File: config.mk
export PLATFORM = ihp-sg13g2
export DESIGN_NAME = kernel_window_loader
export DESIGN_NICKNAME = d
export VERILOG_FILES = /design/src/rtl/isa_pkg.sv /design/src/rtl/kernel_window_loader_window_regs.sv /design/src/rtl/kernel_window_loader.sv
export SDC_FILE = /design/constraint.sdc
export NUM_CORES = 1
export LEC_CHECK = 0
export ABC_AREA = 1
export BUFFER_PORTS_ARGS = -buffer_cell sg13g2_buf_1
export CORE_ASPECT_RATIO = 1.1
export CORE_MARGIN = 22
export CORE_UTILIZATION = 58
export CTS_BUF_LIST = sg13g2_buf_4 sg13g2_buf_8 sg13g2_buf_16
export DETAILED_ROUTE_END_ITERATION = 8
export PLACE_DENSITY = 0.81
export SYNTH_ARGS = -nofsm -noshare
export SYNTH_HDL_FRONTEND = slang
export SYNTH_SLANG_ARGS = --single-unit
File: constraint.sdc
create_clock -name clk -period 2.2 [get_ports clk]
set_clock_uncertainty 0.05 [all_clocks]
set_input_delay 0.33 -clock clk [delete_from_list [all_inputs] [get_ports clk]]
set_output_delay 0.33 -clock clk [all_outputs]
set_load 0.005 [all_outputs]
File: src/rtl/isa_pkg.sv
// Shared types for the kernel window loader: row/window types and FSM state encoding.
package isa_pkg;

  localparam int PKG_ADDR_W = 16;
  localparam int PKG_ROW_W  = 24;

  typedef logic [PKG_ROW_W-1:0] row_t;
  typedef row_t window_t [0:2];

  typedef enum logic [1:0] {
    IDLE        = 2'd0,
    LOAD_FETCH  = 2'd1,
    LOAD_COMMIT = 2'd2,
    SLIDE_FETCH = 2'd3
  } loader_state_t;

endpackage

File: src/rtl/kernel_window_loader_window_regs.sv
// Three-row window register: parallel load on commit, shift-in of a new bottom row on slide.
module window_regs #(
  parameter int ROW_W = 24
) (
  input  logic             clk,
  input  logic             rst,
  input  logic             load_en_i,
  input  logic [ROW_W-1:0] load_rows_i [0:2],
  input  logic             shift_en_i,
  input  logic [ROW_W-1:0] shift_in_i,
  output logic [ROW_W-1:0] rows_o [0:2]
);

  logic [ROW_W-1:0] rows_q [0:2];

  // Load has priority; the FSM never asserts both in one cycle.
  always_ff @(posedge clk) begin
    if (rst) begin
      rows_q[0] <= '0;
      rows_q[1] <= '0;
      rows_q[2] <= '0;
    end else if (load_en_i) begin
      rows_q[0] <= load_rows_i[0];
      rows_q[1] <= load_rows_i[1];
      rows_q[2] <= load_rows_i[2];
    end else if (shift_en_i) begin
      rows_q[0] <= rows_q[1];
      rows_q[1] <= rows_q[2];
      rows_q[2] <= shift_in_i;
    end
  end

  assign rows_o = rows_q;

endmodule

File: src/rtl/kernel_window_loader.sv
// Fetches and maintains the 3-row pixel window for the kernel ALU; stalls the pipeline while fetching.
// Memory handshake: a transfer completes in any cycle where mem_req && mem_ack; mem_addr is stable while mem_req waits.
module kernel_window_loader
  import isa_pkg::*;
#(
  parameter int ADDR_W = 16,
  parameter int ROW_W  = 24
) (
  input  logic              clk,
  input  logic              rst,
  input  logic              load_req,
  input  logic              slide_req,
  input  logic [ADDR_W-1:0] base_addr,
  input  logic [ADDR_W-1:0] stride,
  output logic              mem_req,
  output logic [ADDR_W-1:0] mem_addr,
  input  logic              mem_ack,
  input  logic [ROW_W-1:0]  mem_rdata,
  output logic [ROW_W-1:0]  cache [0:2],
  output logic              cache_valid,
  output logic              done_o,
  output logic              stall_o,
  output loader_state_t     state_o
);

  loader_state_t     state_q, state_d;
  logic [ADDR_W-1:0] fetch_addr_q, fetch_addr_d;
  logic [ADDR_W-1:0] last_addr_q, last_addr_d;
  logic [1:0]        row_idx_q, row_idx_d;
  logic              mem_req_q, mem_req_d;
  logic              valid_q, valid_d;
  logic              done_q, done_d;
  logic [ROW_W-1:0]  shadow_q [0:2];
  logic              ack;
  logic              shadow_we;
  logic              commit;
  logic              shift;

  assign ack = mem_req_q && mem_ack;

  always_comb begin
    state_d      = state_q;
    fetch_addr_d = fetch_addr_q;
    last_addr_d  = last_addr_q;
    row_idx_d    = row_idx_q;
    mem_req_d    = mem_req_q;
    valid_d      = valid_q;
    done_d       = 1'b0;
    shadow_we    = 1'b0;
    commit       = 1'b0;
    shift        = 1'b0;
    case (state_q)
      IDLE: begin
        if (load_req) begin
          state_d      = LOAD_FETCH;
          row_idx_d    = 2'd0;
          fetch_addr_d = base_addr;
          valid_d      = 1'b0;
          mem_req_d    = 1'b1;
        end else if (slide_req && valid_q) begin
          state_d      = SLIDE_FETCH;
          fetch_addr_d = last_addr_q + stride;
          mem_req_d    = 1'b1;
        end
      end
      LOAD_FETCH: begin
        if (ack) begin
          shadow_we    = 1'b1;
          fetch_addr_d = fetch_addr_q + stride;
          row_idx_d    = row_idx_q + 2'd1;
          if (row_idx_q == 2'd2) begin
            state_d     = LOAD_COMMIT;
            last_addr_d = fetch_addr_q;
            mem_req_d   = 1'b0;
          end
        end
      end
      LOAD_COMMIT: begin
        commit  = 1'b1;
        valid_d = 1'b1;
        done_d  = 1'b1;
        state_d = IDLE;
      end
      SLIDE_FETCH: begin
        if (ack) begin
          shift       = 1'b1;
          last_addr_d = fetch_addr_q;
          done_d      = 1'b1;
          mem_req_d   = 1'b0;
          state_d     = IDLE;
        end
      end
      default: state_d = IDLE;
    endcase
  end

  always_ff @(posedge clk) begin
    if (rst) begin
      state_q      <= IDLE;
      fetch_addr_q <= '0;
      last_addr_q  <= '0;
      row_idx_q    <= 2'd0;
      mem_req_q    <= 1'b0;
      valid_q      <= 1'b0;
      done_q       <= 1'b0;
      shadow_q[0]  <= '0;
      shadow_q[1]  <= '0;
      shadow_q[2]  <= '0;
    end else begin
      state_q      <= state_d;
      fetch_addr_q <= fetch_addr_d;
      last_addr_q  <= last_addr_d;
      row_idx_q    <= row_idx_d;
      mem_req_q    <= mem_req_d;
      valid_q      <= valid_d;
      done_q       <= done_d;
      if (shadow_we) begin
        case (row_idx_q)
          2'd0:    shadow_q[0] <= mem_rdata;
          2'd1:    shadow_q[1] <= mem_rdata;
          default: shadow_q[2] <= mem_rdata;
        endcase
      end
    end
  end

  // The fetch address register doubles as the memory address, so it stays stable until acked.
  assign mem_addr    = rst ? '0 : fetch_addr_q;
  assign mem_req     = mem_req_q;
  assign cache_valid = valid_q;
  assign done_o      = done_q;
  assign stall_o     = (state_q != IDLE);
  assign state_o     = state_q;

  window_regs #(.ROW_W(ROW_W)) u_window_regs (
    .clk         (clk),
    .rst         (rst),
    .load_en_i   (commit),
    .load_rows_i (shadow_q),
    .shift_en_i  (shift),
    .shift_in_i  (mem_rdata),
    .rows_o      (cache)
  );

endmodule
* Word-level counts from Yosys, hierarchy flattened
Index checks and enable logic that the tools add are counted.
** Word-level totals
- Bits in registers :: 183
- Output and inout bits :: 94
- Word-level logic and storage cells :: 80
** Cells by class
- Add/subtract/negate cells :: 3
- Equality and inequality tests :: 10
- Muxes and demuxes :: 33
- Bitwise logic cells :: 1
- Reductions and logical operators :: 20
** Operator list (number)
- 2-to-1 mux 72 bit :: 2
- 2-to-1 mux 16 bit :: 7
- one-hot mux 16 bit (2 select lines) :: 2
- adder 16 bit :: 2
- 2-to-1 mux 2 bit :: 7
- 2-to-1 mux 1 bit :: 10
- nonzero test 2 bit :: 5
- != test 2 bit, second input constant :: 4
- one-hot mux 2 bit (4 select lines) :: 1
- AND reduction 2 bit :: 4
- AND reduction 4 bit :: 2
- == test 2 bit, second input constant :: 3
- AND reduction 3 bit :: 2
- AND reduction 5 bit :: 1
- == test 2 x 1 -> 1 bit, second input constant :: 2
- logical NOT 2 bit :: 2
- one-hot mux 1 bit (2 select lines) :: 2
- one-hot mux 2 bit (2 select lines) :: 1
- != test 3 bit, second input constant :: 1
- one-hot mux 1 bit (3 select lines) :: 1
- nonzero test 3 bit :: 1
- adder 2 x 1 -> 2 bit, second input constant :: 1
- logical AND 1 bit :: 2
- OR reduction 2 bit :: 1
- inverter 1 bit :: 1

* Depth between registers and ports, before layout
Gate-level depths: netlist (run 1).
- Depth after elaboration :: 5
- Gate-level depth with buffers :: 24
- Mapped depth without buffers :: 24

* By module
Synthesis (run 1) repeated with hierarchy kept, for this count alone.
** Second synthesis, totals
- Cell total of the unflattened synthesis :: 1358
- Area total of the unflattened synthesis :: 19533.6 um2
** Modules (own cells, without submodules)
- kernel_window_loader :: instances 1, cells an instance 812, area an instance 11227.3 um2
- window_regs :: instances 1, cells an instance 546, area an instance 8306.3 um2

* Least setup slack after synthesis (run 1)
OpenSTA, ideal clock, no wires.
- Path type :: input to register
- From :: in stride[0]
- To :: reg fetch_addr_q[15]
- Setup time :: 0.118 ns
- Data arrival time :: 1.785 ns
- Required time :: 2.032 ns
- Setup slack :: 0.247 ns
- Stages on the path :: 23
- Path buffers :: 0
- Path through :: nand2_2 -> o21ai_1 -> nand2_2 -> nand2_2 -> nand2_2 -> nand3_1 -> nand3_1 -> nand2_2 -> nand3_1 -> nand2_2 -> nand3_1 -> nand2_2 -> nand3_1 -> nand2_2 -> nand3_1 -> nand2_2 -> nand2_2 -> nand2_2 -> nand3_1 -> nand2_1 -> nand2_2 -> nor2b_2 -> nor2b_2
** On the way
- Word-level cells in the longest chain between the ends :: 4
- Elaborated cells on any way between the ends :: 6
** Ends and longest elaborated chain
- from (decl) :: line kernel_window_loader.sv:14 : input logic [ADDR_W-1:0] stride,
- adder 16 bit :: line kernel_window_loader.sv:62 : fetch_addr_d = last_addr_q + stride;
- 2-to-1 mux 16 bit :: line kernel_window_loader.sv:60 : end else if (slide_req && valid_q) begin
- 2-to-1 mux 16 bit :: line kernel_window_loader.sv:54 : if (load_req) begin
- one-hot mux 16 bit (2 select lines) (*) :: line kernel_window_loader.sv:52 : case (state_q)
- to (signal assigned) :: line kernel_window_loader.sv:111 : fetch_addr_q <= fetch_addr_d;
- to (decl) :: line kernel_window_loader.sv:27 : logic [ADDR_W-1:0] fetch_addr_q, fetch_addr_d;
Mark *: on every way between the ends. The rest lies on a longest branch, timed or not. The select of a mux whose other input is x is not followed.
A chain may end at the register's enable or synchronous reset.

* Final worst setup path (run 1)
- From :: reg fetch_addr_q[1]
- To :: reg fetch_addr_q[14]
** On the way
- Word-level cells in the longest chain between the ends :: 3
** Ends and longest elaborated chain
- adder 16 bit :: line kernel_window_loader.sv:69 : fetch_addr_d = fetch_addr_q + stride;
- 2-to-1 mux 16 bit :: line kernel_window_loader.sv:67 : if (ack) begin
- one-hot mux 16 bit (2 select lines) :: line kernel_window_loader.sv:52
Every way passes these cells. The select of a mux whose other input is x is not followed.

==> flow_summary.ini, run 1 <==
[logic_synthesis]
synth_top_area_share = 0.5112
synth_area_leader_cell = dfrbpq_1
synth_seq_cells = 183
syn_avg_cell_area_um2 = 14.42
synth.most_common_cell = a21oi_1
ys_types = 25
yosysSeqAreaShare = 0.5112
synth_warnings = 1
synth_area_um2 = 17540
synthCells = 1216
synth_common_cells = a21oi_1 (267), o21ai_1 (184), dfrbpq_1 (183)
synthFlopType = dfrbpq_1
synthTopCellsByArea = dfrbpq_1 (51%), a21oi_1 (14%), o21ai_1 (9.5%)

[cells_and_area]
seqCellArea_um2 = 8967
fillers = 1458
multi_input_area_um2 = 7118
finalNonFillerCells = 1675
utilization = 0.7338
diodes = 0
fin_area_um2 = 22050
layout-drive-gt1-share = 0.05433
syn_to_final_growth_pct = 25.72
fin_nets = 1729

[detailed_routing]
wl_um = 37340
vias_per_cell = 5.528
firstDrtPassIters = 4
post_drt_wl_per_cell_um = 22.29
num_vias = 9260
drt_iter0_drc = 548
drc = 0
ant_nets = 0

[global_route]
first_global_vias = 9197
grtUsageTotal = 0.1061
grt_pass1_wl_um = 59540
grt_max_degree = 17
antenna_found_initial = 0
grt_overflow = 0

[critical_path]
worst-setup-path-type = register to register
cp.arrival_ns = 2.26
cp.required_ns = 2.41
start_kind = register
cp-end-kind = register
critPathMaxFanout = 4
critPathLaunch = fetch_addr_q[1]
r2r-start = fetch_addr_q[1]

[status]
violations = fanout limit
outcome = finished, violations left

[floorplan]
die_w_um = 209.8
die_y_um = 226.4
io_pins = 155
taps = 0
rows = 48
dieArea_um2 = 47490
start_util = 0.5837
core-area_um2 = 30050

[timing]
drv_fanout = 1
worst_pin_slew_ns = 0.6199
report.final.slew_viol_count = 0
min_period_ns = 2.053
hold_viol = 0
finalCritPeriodShare = 0.9330
fmax_mhz = 487.2
fin_tns_setup_ns = 0
setup_viol_count_final = 0
rsz0062_at_grt = no
relSlewSlack = 0.7528

[place]
port_buffers = 154
gp_congestion = 0.5604
dp.cells = 1615
placed_cell_area_um2 = 20480
dp_hpwl_um = 29580

[worst_hold_path]
hold_start = mem_rdata[1]
hp-class = input pin to register

[power]
vdd_drop_max_mv = 6.337
p_leak_nw = 614.6
power_w = 0.01171
p_per_area_nw_per_um2 = 531.2

[clock_network]
cts_tree = done
root_buffer = buf_8
cts_max_path_buffers = 3
clock-sinks = 183
cts_max_level = 5
cts_buffers = 49
clkLatencyLatePin_ns = 0.38
clk_pin_slew_worst_paths_ns = 0.03

[job]
cap_violations = 0
[power by group]
group / switching [W] / total [W] / internal, W
Sequential: 0.000331 / 0.00581 / 0.00548
Clock: 0.00105 / 0.00322 / 0.00217
Combinational: 0.00165 / 0.00268 / 0.00103
[cell type report]
type	count	area share
clock buffers	49	0.06822
repair buffers	302	0.1015
clock inverters	9	0.002222
tie cells	183	0.06024
multi-input cells	795	0.3228
flip-flops and latches	183	0.4067
inverters	154	0.03827
[state kept, by name, indices dropped and copies added, names as in the netlist]
signal / flops
cache_valid: 1
done_o: 1
fetch_addr_q: 16
last_addr_q: 16
mem_req: 1
row_idx_q: 2
shadow_q: 72
state_o: 2
u_window_regs.rows_o: 72
[path summary, 6_finish.rpt]
check	cells after the start	slack, ns	end
max	22	0.15	fetch_addr_q[14]
min	3	0.16	shadow_q[49]
max reg2reg	22	0.15	fetch_addr_q[14]
min reg2reg	2	0.24	shadow_q[63]
[metrics by stage]
step / setup WS [ns] / hold slack, ns
after global placement: 0.04355 / 0.2293
after detailed placement: -0.06730 / 0.2339
after global routing: 0.004432 / 0.1319
after CTS: 0.1526 / 0.1386
after floorplan: 0.2468 / 0.2193
final: 0.1474 / 0.1607
[layout by cell type (no fill, tap or decap)]
| cell | netlist | final |
|---|---|---|
| buf_2 | 1 | 9 |
| nor3_1 | 5 | 5 |
| buf_1 | 82 | 290 |
| nor2b_2 | 2 | 2 |
| nand2_2 | 19 | 19 |
| tiehi | 1 | 183 |
| nand3b_1 | 4 | 4 |
| a22oi_1 | 6 | 6 |
| xnor2_1 | 7 | 7 |
| a21oi_1 | 267 | 267 |
| nand2b_1 | 17 | 17 |
| a21o_1 | 9 | 9 |
| a221oi_1 | 9 | 9 |
| nand2_1 | 102 | 102 |
| nor2_1 | 116 | 116 |
| buf_8 | 0 | 34 |
| inv_1 | 153 | 162 |
| dfrbpq_1 | 183 | 182 |
| dfrbpq_2 | 0 | 1 |
| nand3_1 | 24 | 24 |
| o21ai_1 | 184 | 184 |
| nor2b_1 | 1 | 1 |
| nand2b_2 | 6 | 6 |
| inv_4 | 1 | 1 |
| buf_16 | 0 | 16 |
| nor2_2 | 1 | 1 |
| xor2_1 | 14 | 14 |
| buf_4 | 0 | 2 |
| nand4_1 | 2 | 2 |
[logic make-up (layout without fill, tap and decap cells)]
| logic type | count (synthesis) | count (layout) | synth area share |
|---|---|---|---|
| AOI/OAI and AO/OA | 475 | 475 | 0.2510 |
| xor gates and xnor gates | 21 | 21 | 0.01738 |
| buffers and inverters | 237 | 514 | 0.08256 |
| DFF | 183 | 183 | 0.5112 |
| other | 1 | 183 | 0.0004138 |
| and+or+nand+nor | 299 | 299 | 0.1375 |
[timing repair]
action,CTS,global route
resized for setup,0,1
hold buffers,0,0
setup endpoints to repair,0,2
setup buffers,0,2
[worst max-delay path, cell delays in order, from the launching register on]
cell      delay, ns
dfrbpq_1       0.20
nor2_1         0.07
o21ai_1        0.14
nand2_1        0.09
nand2_2        0.05
nand2_2        0.05
nand2_2        0.04
nand2_2        0.05
nand2b_1       0.06
nand3_1        0.09
nand2_2        0.07
o21ai_1        0.11
o21ai_1        0.16
nand3b_1       0.15
nand2b_2       0.06
nand3_1        0.11
nand2b_1       0.08
nand2_1        0.05
nand2b_1       0.04
nand3_1        0.07
nand2_1        0.05
nor2_1         0.04
nor2_1         0.06
[layer usage]
metal / global-route usage / wire length (um) / vias up
Metal5: 0 / 0 / -
Metal4: 0.003109 / 1648 / 2
Metal2: 0.2838 / 20390 / 4093
Metal3: 0.1536 / 15300 / 270
Metal1: - / - / 4895
Note: power is estimated with default switching activity, not from simulation.
==> run 2: changes to the inputs <==
--- a/config.mk
+++ b/config.mk
@@ -5,14 +5,13 @@
 export SDC_FILE = /design/constraint.sdc
 export NUM_CORES = 1
 export LEC_CHECK = 0
-export ABC_AREA = 1
 export BUFFER_PORTS_ARGS = -buffer_cell sg13g2_buf_1
 export CORE_ASPECT_RATIO = 1.1
 export CORE_MARGIN = 22
 export CORE_UTILIZATION = 58
 export CTS_BUF_LIST = sg13g2_buf_4 sg13g2_buf_8 sg13g2_buf_16
 export DETAILED_ROUTE_END_ITERATION = 8
-export PLACE_DENSITY = 0.81
+export PLACE_DENSITY = 0.8
 export SYNTH_ARGS = -nofsm -noshare
 export SYNTH_HDL_FRONTEND = slang
 export SYNTH_SLANG_ARGS = --single-unit
==> run 2 against run 1 <==
Against the previous run: the flow still finishes with violations (fanout limit); final cell count is 0.24% higher; largest power group unchanged; via count is 2.9% higher; total power is 10% lower; synthesized cell count is 2.3% higher; sequential power is 9.5% lower; die area is 6.4% higher.
==> flow_summary.ini, run 2 <==
[critical_path]
critPathLaunch = fetch_addr_q[1]
cp-end-kind = register
path_common_cell = a221oi_1
cp.required_ns = 2.38
start_kind = register
critPathMaxFanout = 5
worst_path_largest_cell_delay_ns = 0.24
cp_slowest_cell = or4_1
r2r-start = fetch_addr_q[1]
worst-setup-path-type = register to register
critical_path_buf_inv_count = 3
crit_family = compound AO/OA/AOI/OAI gates
cp.arrival_ns = 2.24
crit_chain = a22oi_1, o21ai_1, buf_2, buf_1, a21oi_1, a221oi_1, a221oi_1, buf_2, a221oi_1, nand3b_1, a221oi_1, or4_1, xor2_1, a221oi_1

[cells_and_area]
fin_nets = 1733
layout-drive-gt1-share = 0.04110
syn_to_final_growth_pct = 21.70
finalNonFillerCells = 1679
layout_common_cells = buf_1 (292), nand2_1 (218), nor2_1 (200)
utilization = 0.7249
fin_area_um2 = 23070
diodes = 0
layout_commonest_cell = buf_1
fillers = 1480

[floorplan]
taps = 0
die_y_um = 233.6
rows = 49
die_w_um = 216.4
dieArea_um2 = 50550
io_pins = 155
core-area_um2 = 31830
start_util = 0.5957

[power]
p_sw_w = 0.002424
sw_frac_of_total = 0.2308
seqPwrFrac = 0.501
p_per_area_nw_per_um2 = 455.2
clockPowerShare = 0.309
vdd_drop_max_mv = 14.87
p_int_w = 0.008077
power_w = 0.01050
combPwrFrac = 0.190
p_leak_nw = 669.9

[place]
dp_hpwl_um = 31270
dp.cells = 1619
dp_slack_ns = -0.06059
port_buffers = 154
placed_cell_area_um2 = 21500
gp_congestion = 0.5473

[timing]
worst_pin_slew_ns = 0.5451
finalCritPeriodShare = 0.9364
report.final.slew_viol_count = 0
rsz0062_at_grt = no
setup_viol_count_final = 0
drv_fanout = 1
setup_ws_ns = 0.1400
hold_viol = 0
relSlewSlack = 0.7826
min_period_ns = 2.060
fmax_mhz = 485.4

[clock_network]
root_buffer = buf_8
clkLatencyLatePin_ns = 0.37
cts_buffers = 49
cts_max_level = 5
cts_tree = done
clock-sinks = 183
ctsHoldBuffers = 0
clk_pin_slew_worst_paths_ns = 0.03
cts_max_path_buffers = 3

[logic_synthesis]
yosysSeqAreaShare = 0.4729
synth_top_area_share = 0.4729
synth_warnings = 1
synth.most_common_cell = nand2_1
synthFlopType = dfrbpq_1
synth_seq_cells = 183
synthTopCellsByArea = dfrbpq_1 (47%), nand2_1 (8.3%), nor2_1 (7.7%)
synth_area_um2 = 18960
synth_common_cells = nand2_1 (218), nor2_1 (200), dfrbpq_1 (183)
ys_types = 32
synthCells = 1244
syn_avg_cell_area_um2 = 15.24
synth_area_leader_cell = dfrbpq_1

[global_route]
grt_overflow = 0
grtUsageTotal = 0.1060
antenna_found_initial = 0
grt_pass1_wl_um = 63720
grt_max_degree = 17
first_global_vias = 9599

[detailed_routing]
drc = 0
firstDrtPassIters = 4
num_vias = 9528
ant_nets = 0
wl_um = 40040
post_drt_wl_per_cell_um = 23.85
drt_iter0_drc = 579
vias_per_cell = 5.675

[status]
violations = fanout limit
outcome = finished, violations left

[worst_hold_path]
hp-class = input pin to register
hold_start = mem_rdata[10]

[job]
cap_violations = 0
run 2: cell types whose count changed after synthesis, sizes merged, moves of 31 or more:
cell   delta
nor3     +82
a21oi   -143
nand2    +97
nor2     +83
buf      +31
o21ai   -135
mux2     +77
inv     -134
run 2: timing repair:
action / in CTS / in global routing
hold endpoints to repair: 0 / 0
endpoints found under the setup margin: 0 / 2
setup buffers: 0 / 2
gates resized for setup: 0 / 1
run 2: final timing paths:
kind                           end  slack (ns)  cells after the start
setup / recovery  fetch_addr_q[14]        0.14                     14
hold / removal        shadow_q[58]        0.11                      3
setup reg to reg  fetch_addr_q[14]        0.14                     14
hold reg to reg       shadow_q[66]        0.25                      2
run 2: worst min-delay path: cells and delay by family:
family / cells / cell delay (ns)
buf+inv: 1 / 0.08
compound gates: 1 / 0.05
simple gates: 1 / 0.04
run 2: power by group through the flow:
stage / Combinational, W / Sequential [W] / Clock [W]
after global placement: 0.00192 / 0.00529 / 0
final: 0.00199 / 0.00526 / 0.00325
after floorplan: 0.00143 / 0.00522 / 0
after detailed placement: 0.00197 / 0.00530 / 0
after global routing: 0.00223 / 0.00530 / 0.00342
after CTS: 0.00198 / 0.00526 / 0.00327
run 2: cell type report:
class                           instances  area (um2)  share of cell area
Inverter                               20       110.7            0.004797
Clock inverter                          9       48.99            0.002123
Tie cell                              183        1328             0.05757
Clock buffer                           49        1504             0.06519
Timing Repair Buffer                  309        2302             0.09980
Multi-Input combinational cell        926        8811              0.3819
Sequential cell                       183        8967              0.3886
run 2: per-layer routing:
layer | part of all wire | routed length (um) | GRT usage | vias to the layer above
Metal1 | - | - | - | 4958
Metal2 | 0.54 | 21440 | 0.2786 | 4275
Metal3 | 0.41 | 16580 | 0.1540 | 295
Metal4 | 0.050 | 2013 | 0.007564 | 0
Metal5 | 0 | 0 | 0 | -
run 2: logic make-up after synthesis:
kind of cell           count (synthesis)  share of synthesized area
AO/OA/AOI/OAI                        215                     0.1120
XOR/XNOR                              45                    0.03445
buffers and inverters                134                    0.06202
flip-flops                           183                     0.4729
multiplexers                          77                    0.07369
other                                  1                  0.0003828
AND/OR/NAND/NOR                      589                     0.2445
run 2: metrics by stage:
stage               setup TNS (ns)  hold slack, ns
finish                           0          0.1133
global route                     0          0.1007
CTS                              0         0.08880
detailed placement         -0.1188          0.2394
global placement                 0          0.2353
floorplan                        0          0.2277
==> run 3: changes to the inputs <==
--- a/config.mk
+++ b/config.mk
@@ -8,10 +8,10 @@
 export BUFFER_PORTS_ARGS = -buffer_cell sg13g2_buf_1
 export CORE_ASPECT_RATIO = 1.1
 export CORE_MARGIN = 22
-export CORE_UTILIZATION = 58
+export CORE_UTILIZATION = 45
 export CTS_BUF_LIST = sg13g2_buf_4 sg13g2_buf_8 sg13g2_buf_16
 export DETAILED_ROUTE_END_ITERATION = 8
-export PLACE_DENSITY = 0.8
+export PLACE_DENSITY = 0.64
 export SYNTH_ARGS = -nofsm -noshare
 export SYNTH_HDL_FRONTEND = slang
 export SYNTH_SLANG_ARGS = --single-unit
==> run 3 against run 2 <==
Against the previous run: the flow still finishes with violations (fanout limit); worst setup slack gained 0.0083 ns; final cell count grew 0.18%; largest power group unchanged; sequential share of layout area shrank 0.14 points; global-route usage shrank 2.1 points.
==> flow_summary.ini, run 3 (synthesis results as in run 2) <==
[critical_path]
critical_path_buf_inv_count = 3
cp.arrival_ns = 2.24
r2r_cells = 14
r2r-end = fetch_addr_q[13]
r2r-start = fetch_addr_q[1]
cp_slowest_cell = a221oi_1
crit_chain = a22oi_1, o21ai_1, buf_2, a21oi_1, o21ai_1, a221oi_1, buf_2, buf_2, a21oi_1, a221oi_1, and4_1, nor3_1, a21o_1, a21oi_1
worst-setup-path-type = register to register
start_kind = register
cp-end-kind = register
r2r_setup_slack_ns = 0.15
cp.required_ns = 2.39
crit_family = compound AO/OA/AOI/OAI gates
path_depth = 14
critPathMaxFanout = 6
worst_path_largest_cell_delay_ns = 0.24

[global_route]
grt_overflow = 0
grt_max_degree = 17
grt_pass1_wl_um = 63160
antenna_found_initial = 0
grtUsageTotal = 0.08548
first_global_vias = 9386

[timing]
fmax_mhz = 487.4
hold_viol = 0
setup_viol_count_final = 0
relSlewSlack = 0.7931
finalCritPeriodShare = 0.9326
setup_ws_ns = 0.1484
report.final.slew_viol_count = 0
drv_fanout = 1
min_period_ns = 2.052
rsz0062_at_grt = no
worst_pin_slew_ns = 0.5187

[cells_and_area]
layout_commonest_cell = buf_1
multi_input_area_um2 = 8811
layout_common_cells = buf_1 (289), nand2_1 (218), nor2_1 (200)
fin_nets = 1736
utilization = 0.5599
diodes = 0
fillers = 2380
seqCellArea_um2 = 8967
layout-drive-gt1-share = 0.04459
finalNonFillerCells = 1682
syn_to_final_growth_pct = 22.14
fin_area_um2 = 23160

[status]
violations = fanout limit
outcome = finished, violations left

[worst_hold_path]
hold_end = shadow_q[35]
min_path_cells = 3
hp-class = input pin to register
hold_start = mem_rdata[11]

[power]
p_int_w = 0.008100
power_w = 0.01051
vdd_drop_max_mv = 14.11
p_per_area_nw_per_um2 = 453.9
p_leak_nw = 1228
combPwrFrac = 0.189
p_sw_w = 0.002408
sw_frac_of_total = 0.2292
clockPowerShare = 0.310
seqPwrFrac = 0.501

[detailed_routing]
post_drt_wl_per_cell_um = 23.93
ant_nets = 0
drt_iter0_drc = 409
vias_per_cell = 5.500
wl_um = 40250
drc = 0
num_vias = 9251
firstDrtPassIters = 4

[clock_network]
clk_pin_slew_worst_paths_ns = 0.03
cts_tree = done
root_buffer = buf_8
cts_max_level = 5
cts_buffers = 49
cts_max_path_buffers = 3
clkLatencyLatePin_ns = 0.37
ctsHoldBuffers = 0
clock-sinks = 183

[place]
placed_cell_area_um2 = 21580
gp_congestion = 0.5431
dp_hpwl_um = 31900
dp.cells = 1621
dp_slack_ns = -0.09451
port_buffers = 154

[floorplan]
core-area_um2 = 41350
io_pins = 155
taps = 0
die_y_um = 259.3
start_util = 0.4585
dieArea_um2 = 62150
die_w_um = 239.7
rows = 56

[job]
cap_violations = 0
-- run 3: repair_timing --
item,in CTS,in global routing
endpoints found under the setup margin,0,4
gates resized for setup,0,1
setup buffers,0,3
-- run 3: area by class of cell --
type,count,area share
flip-flops and latches,183,0.3872
clock inverters,9,0.002116
tie cells,183,0.05736
multi-input cells,926,0.3805
clock buffers,49,0.06496
repair buffers,312,0.1030
inverters,20,0.004780
-- run 3: power groups by stage --
stage | sequential, W | combinational (W) | clock (W)
after floorplan | 0.00522 | 0.00143 | 0
after global placement | 0.00531 | 0.00198 | 0
after detailed placement | 0.00532 | 0.00199 | 0
after CTS | 0.00527 | 0.00200 | 0.00330
after global routing | 0.00531 | 0.00224 | 0.00347
final | 0.00527 | 0.00199 | 0.00325
-- run 3: worst min-delay path: cells and delay by family --
kind / cells / cell delay (ns)
AO/OA/AOI/OAI: 1 / 0.05
buffers and inverters: 1 / 0.08
AND/OR/NAND/NOR: 1 / 0.04
-- run 3: worst max path at each step --
stage | start | end | slack (ns)
2_1_floorplan | stride[6] | fetch_addr_q[15] | 0.13
6_report | fetch_addr_q[1] | fetch_addr_q[13] | 0.15
3_3_place_gp | stride[1] | fetch_addr_q[13] | -0.06
3_5_place_dp | stride[1] | fetch_addr_q[13] | -0.09
4_1_cts | fetch_addr_q[1] | fetch_addr_q[13] | 0.08
5_1_grt | fetch_addr_q[1] | fetch_addr_q[13] | 0.01
-- run 3: layer usage --
metal / vias up / global-route usage / wire (um)
Metal5: - / 0 / 23
Metal3: 158 / 0.1324 / 17350
Metal2: 4110 / 0.2184 / 21890
Metal1: 4981 / - / -
Metal4: 2 / 0 / 979
-- run 3: through the flow --
step | TNS [ns] | hold slack, ns
2_1_floorplan | 0 | 0.2277
3_3_place_gp | -0.1247 | 0.2356
3_5_place_dp | -0.2524 | 0.2405
4_1_cts | 0 | 0.07073
5_1_grt | 0 | 0.04433
6_report | 0 | 0.1046
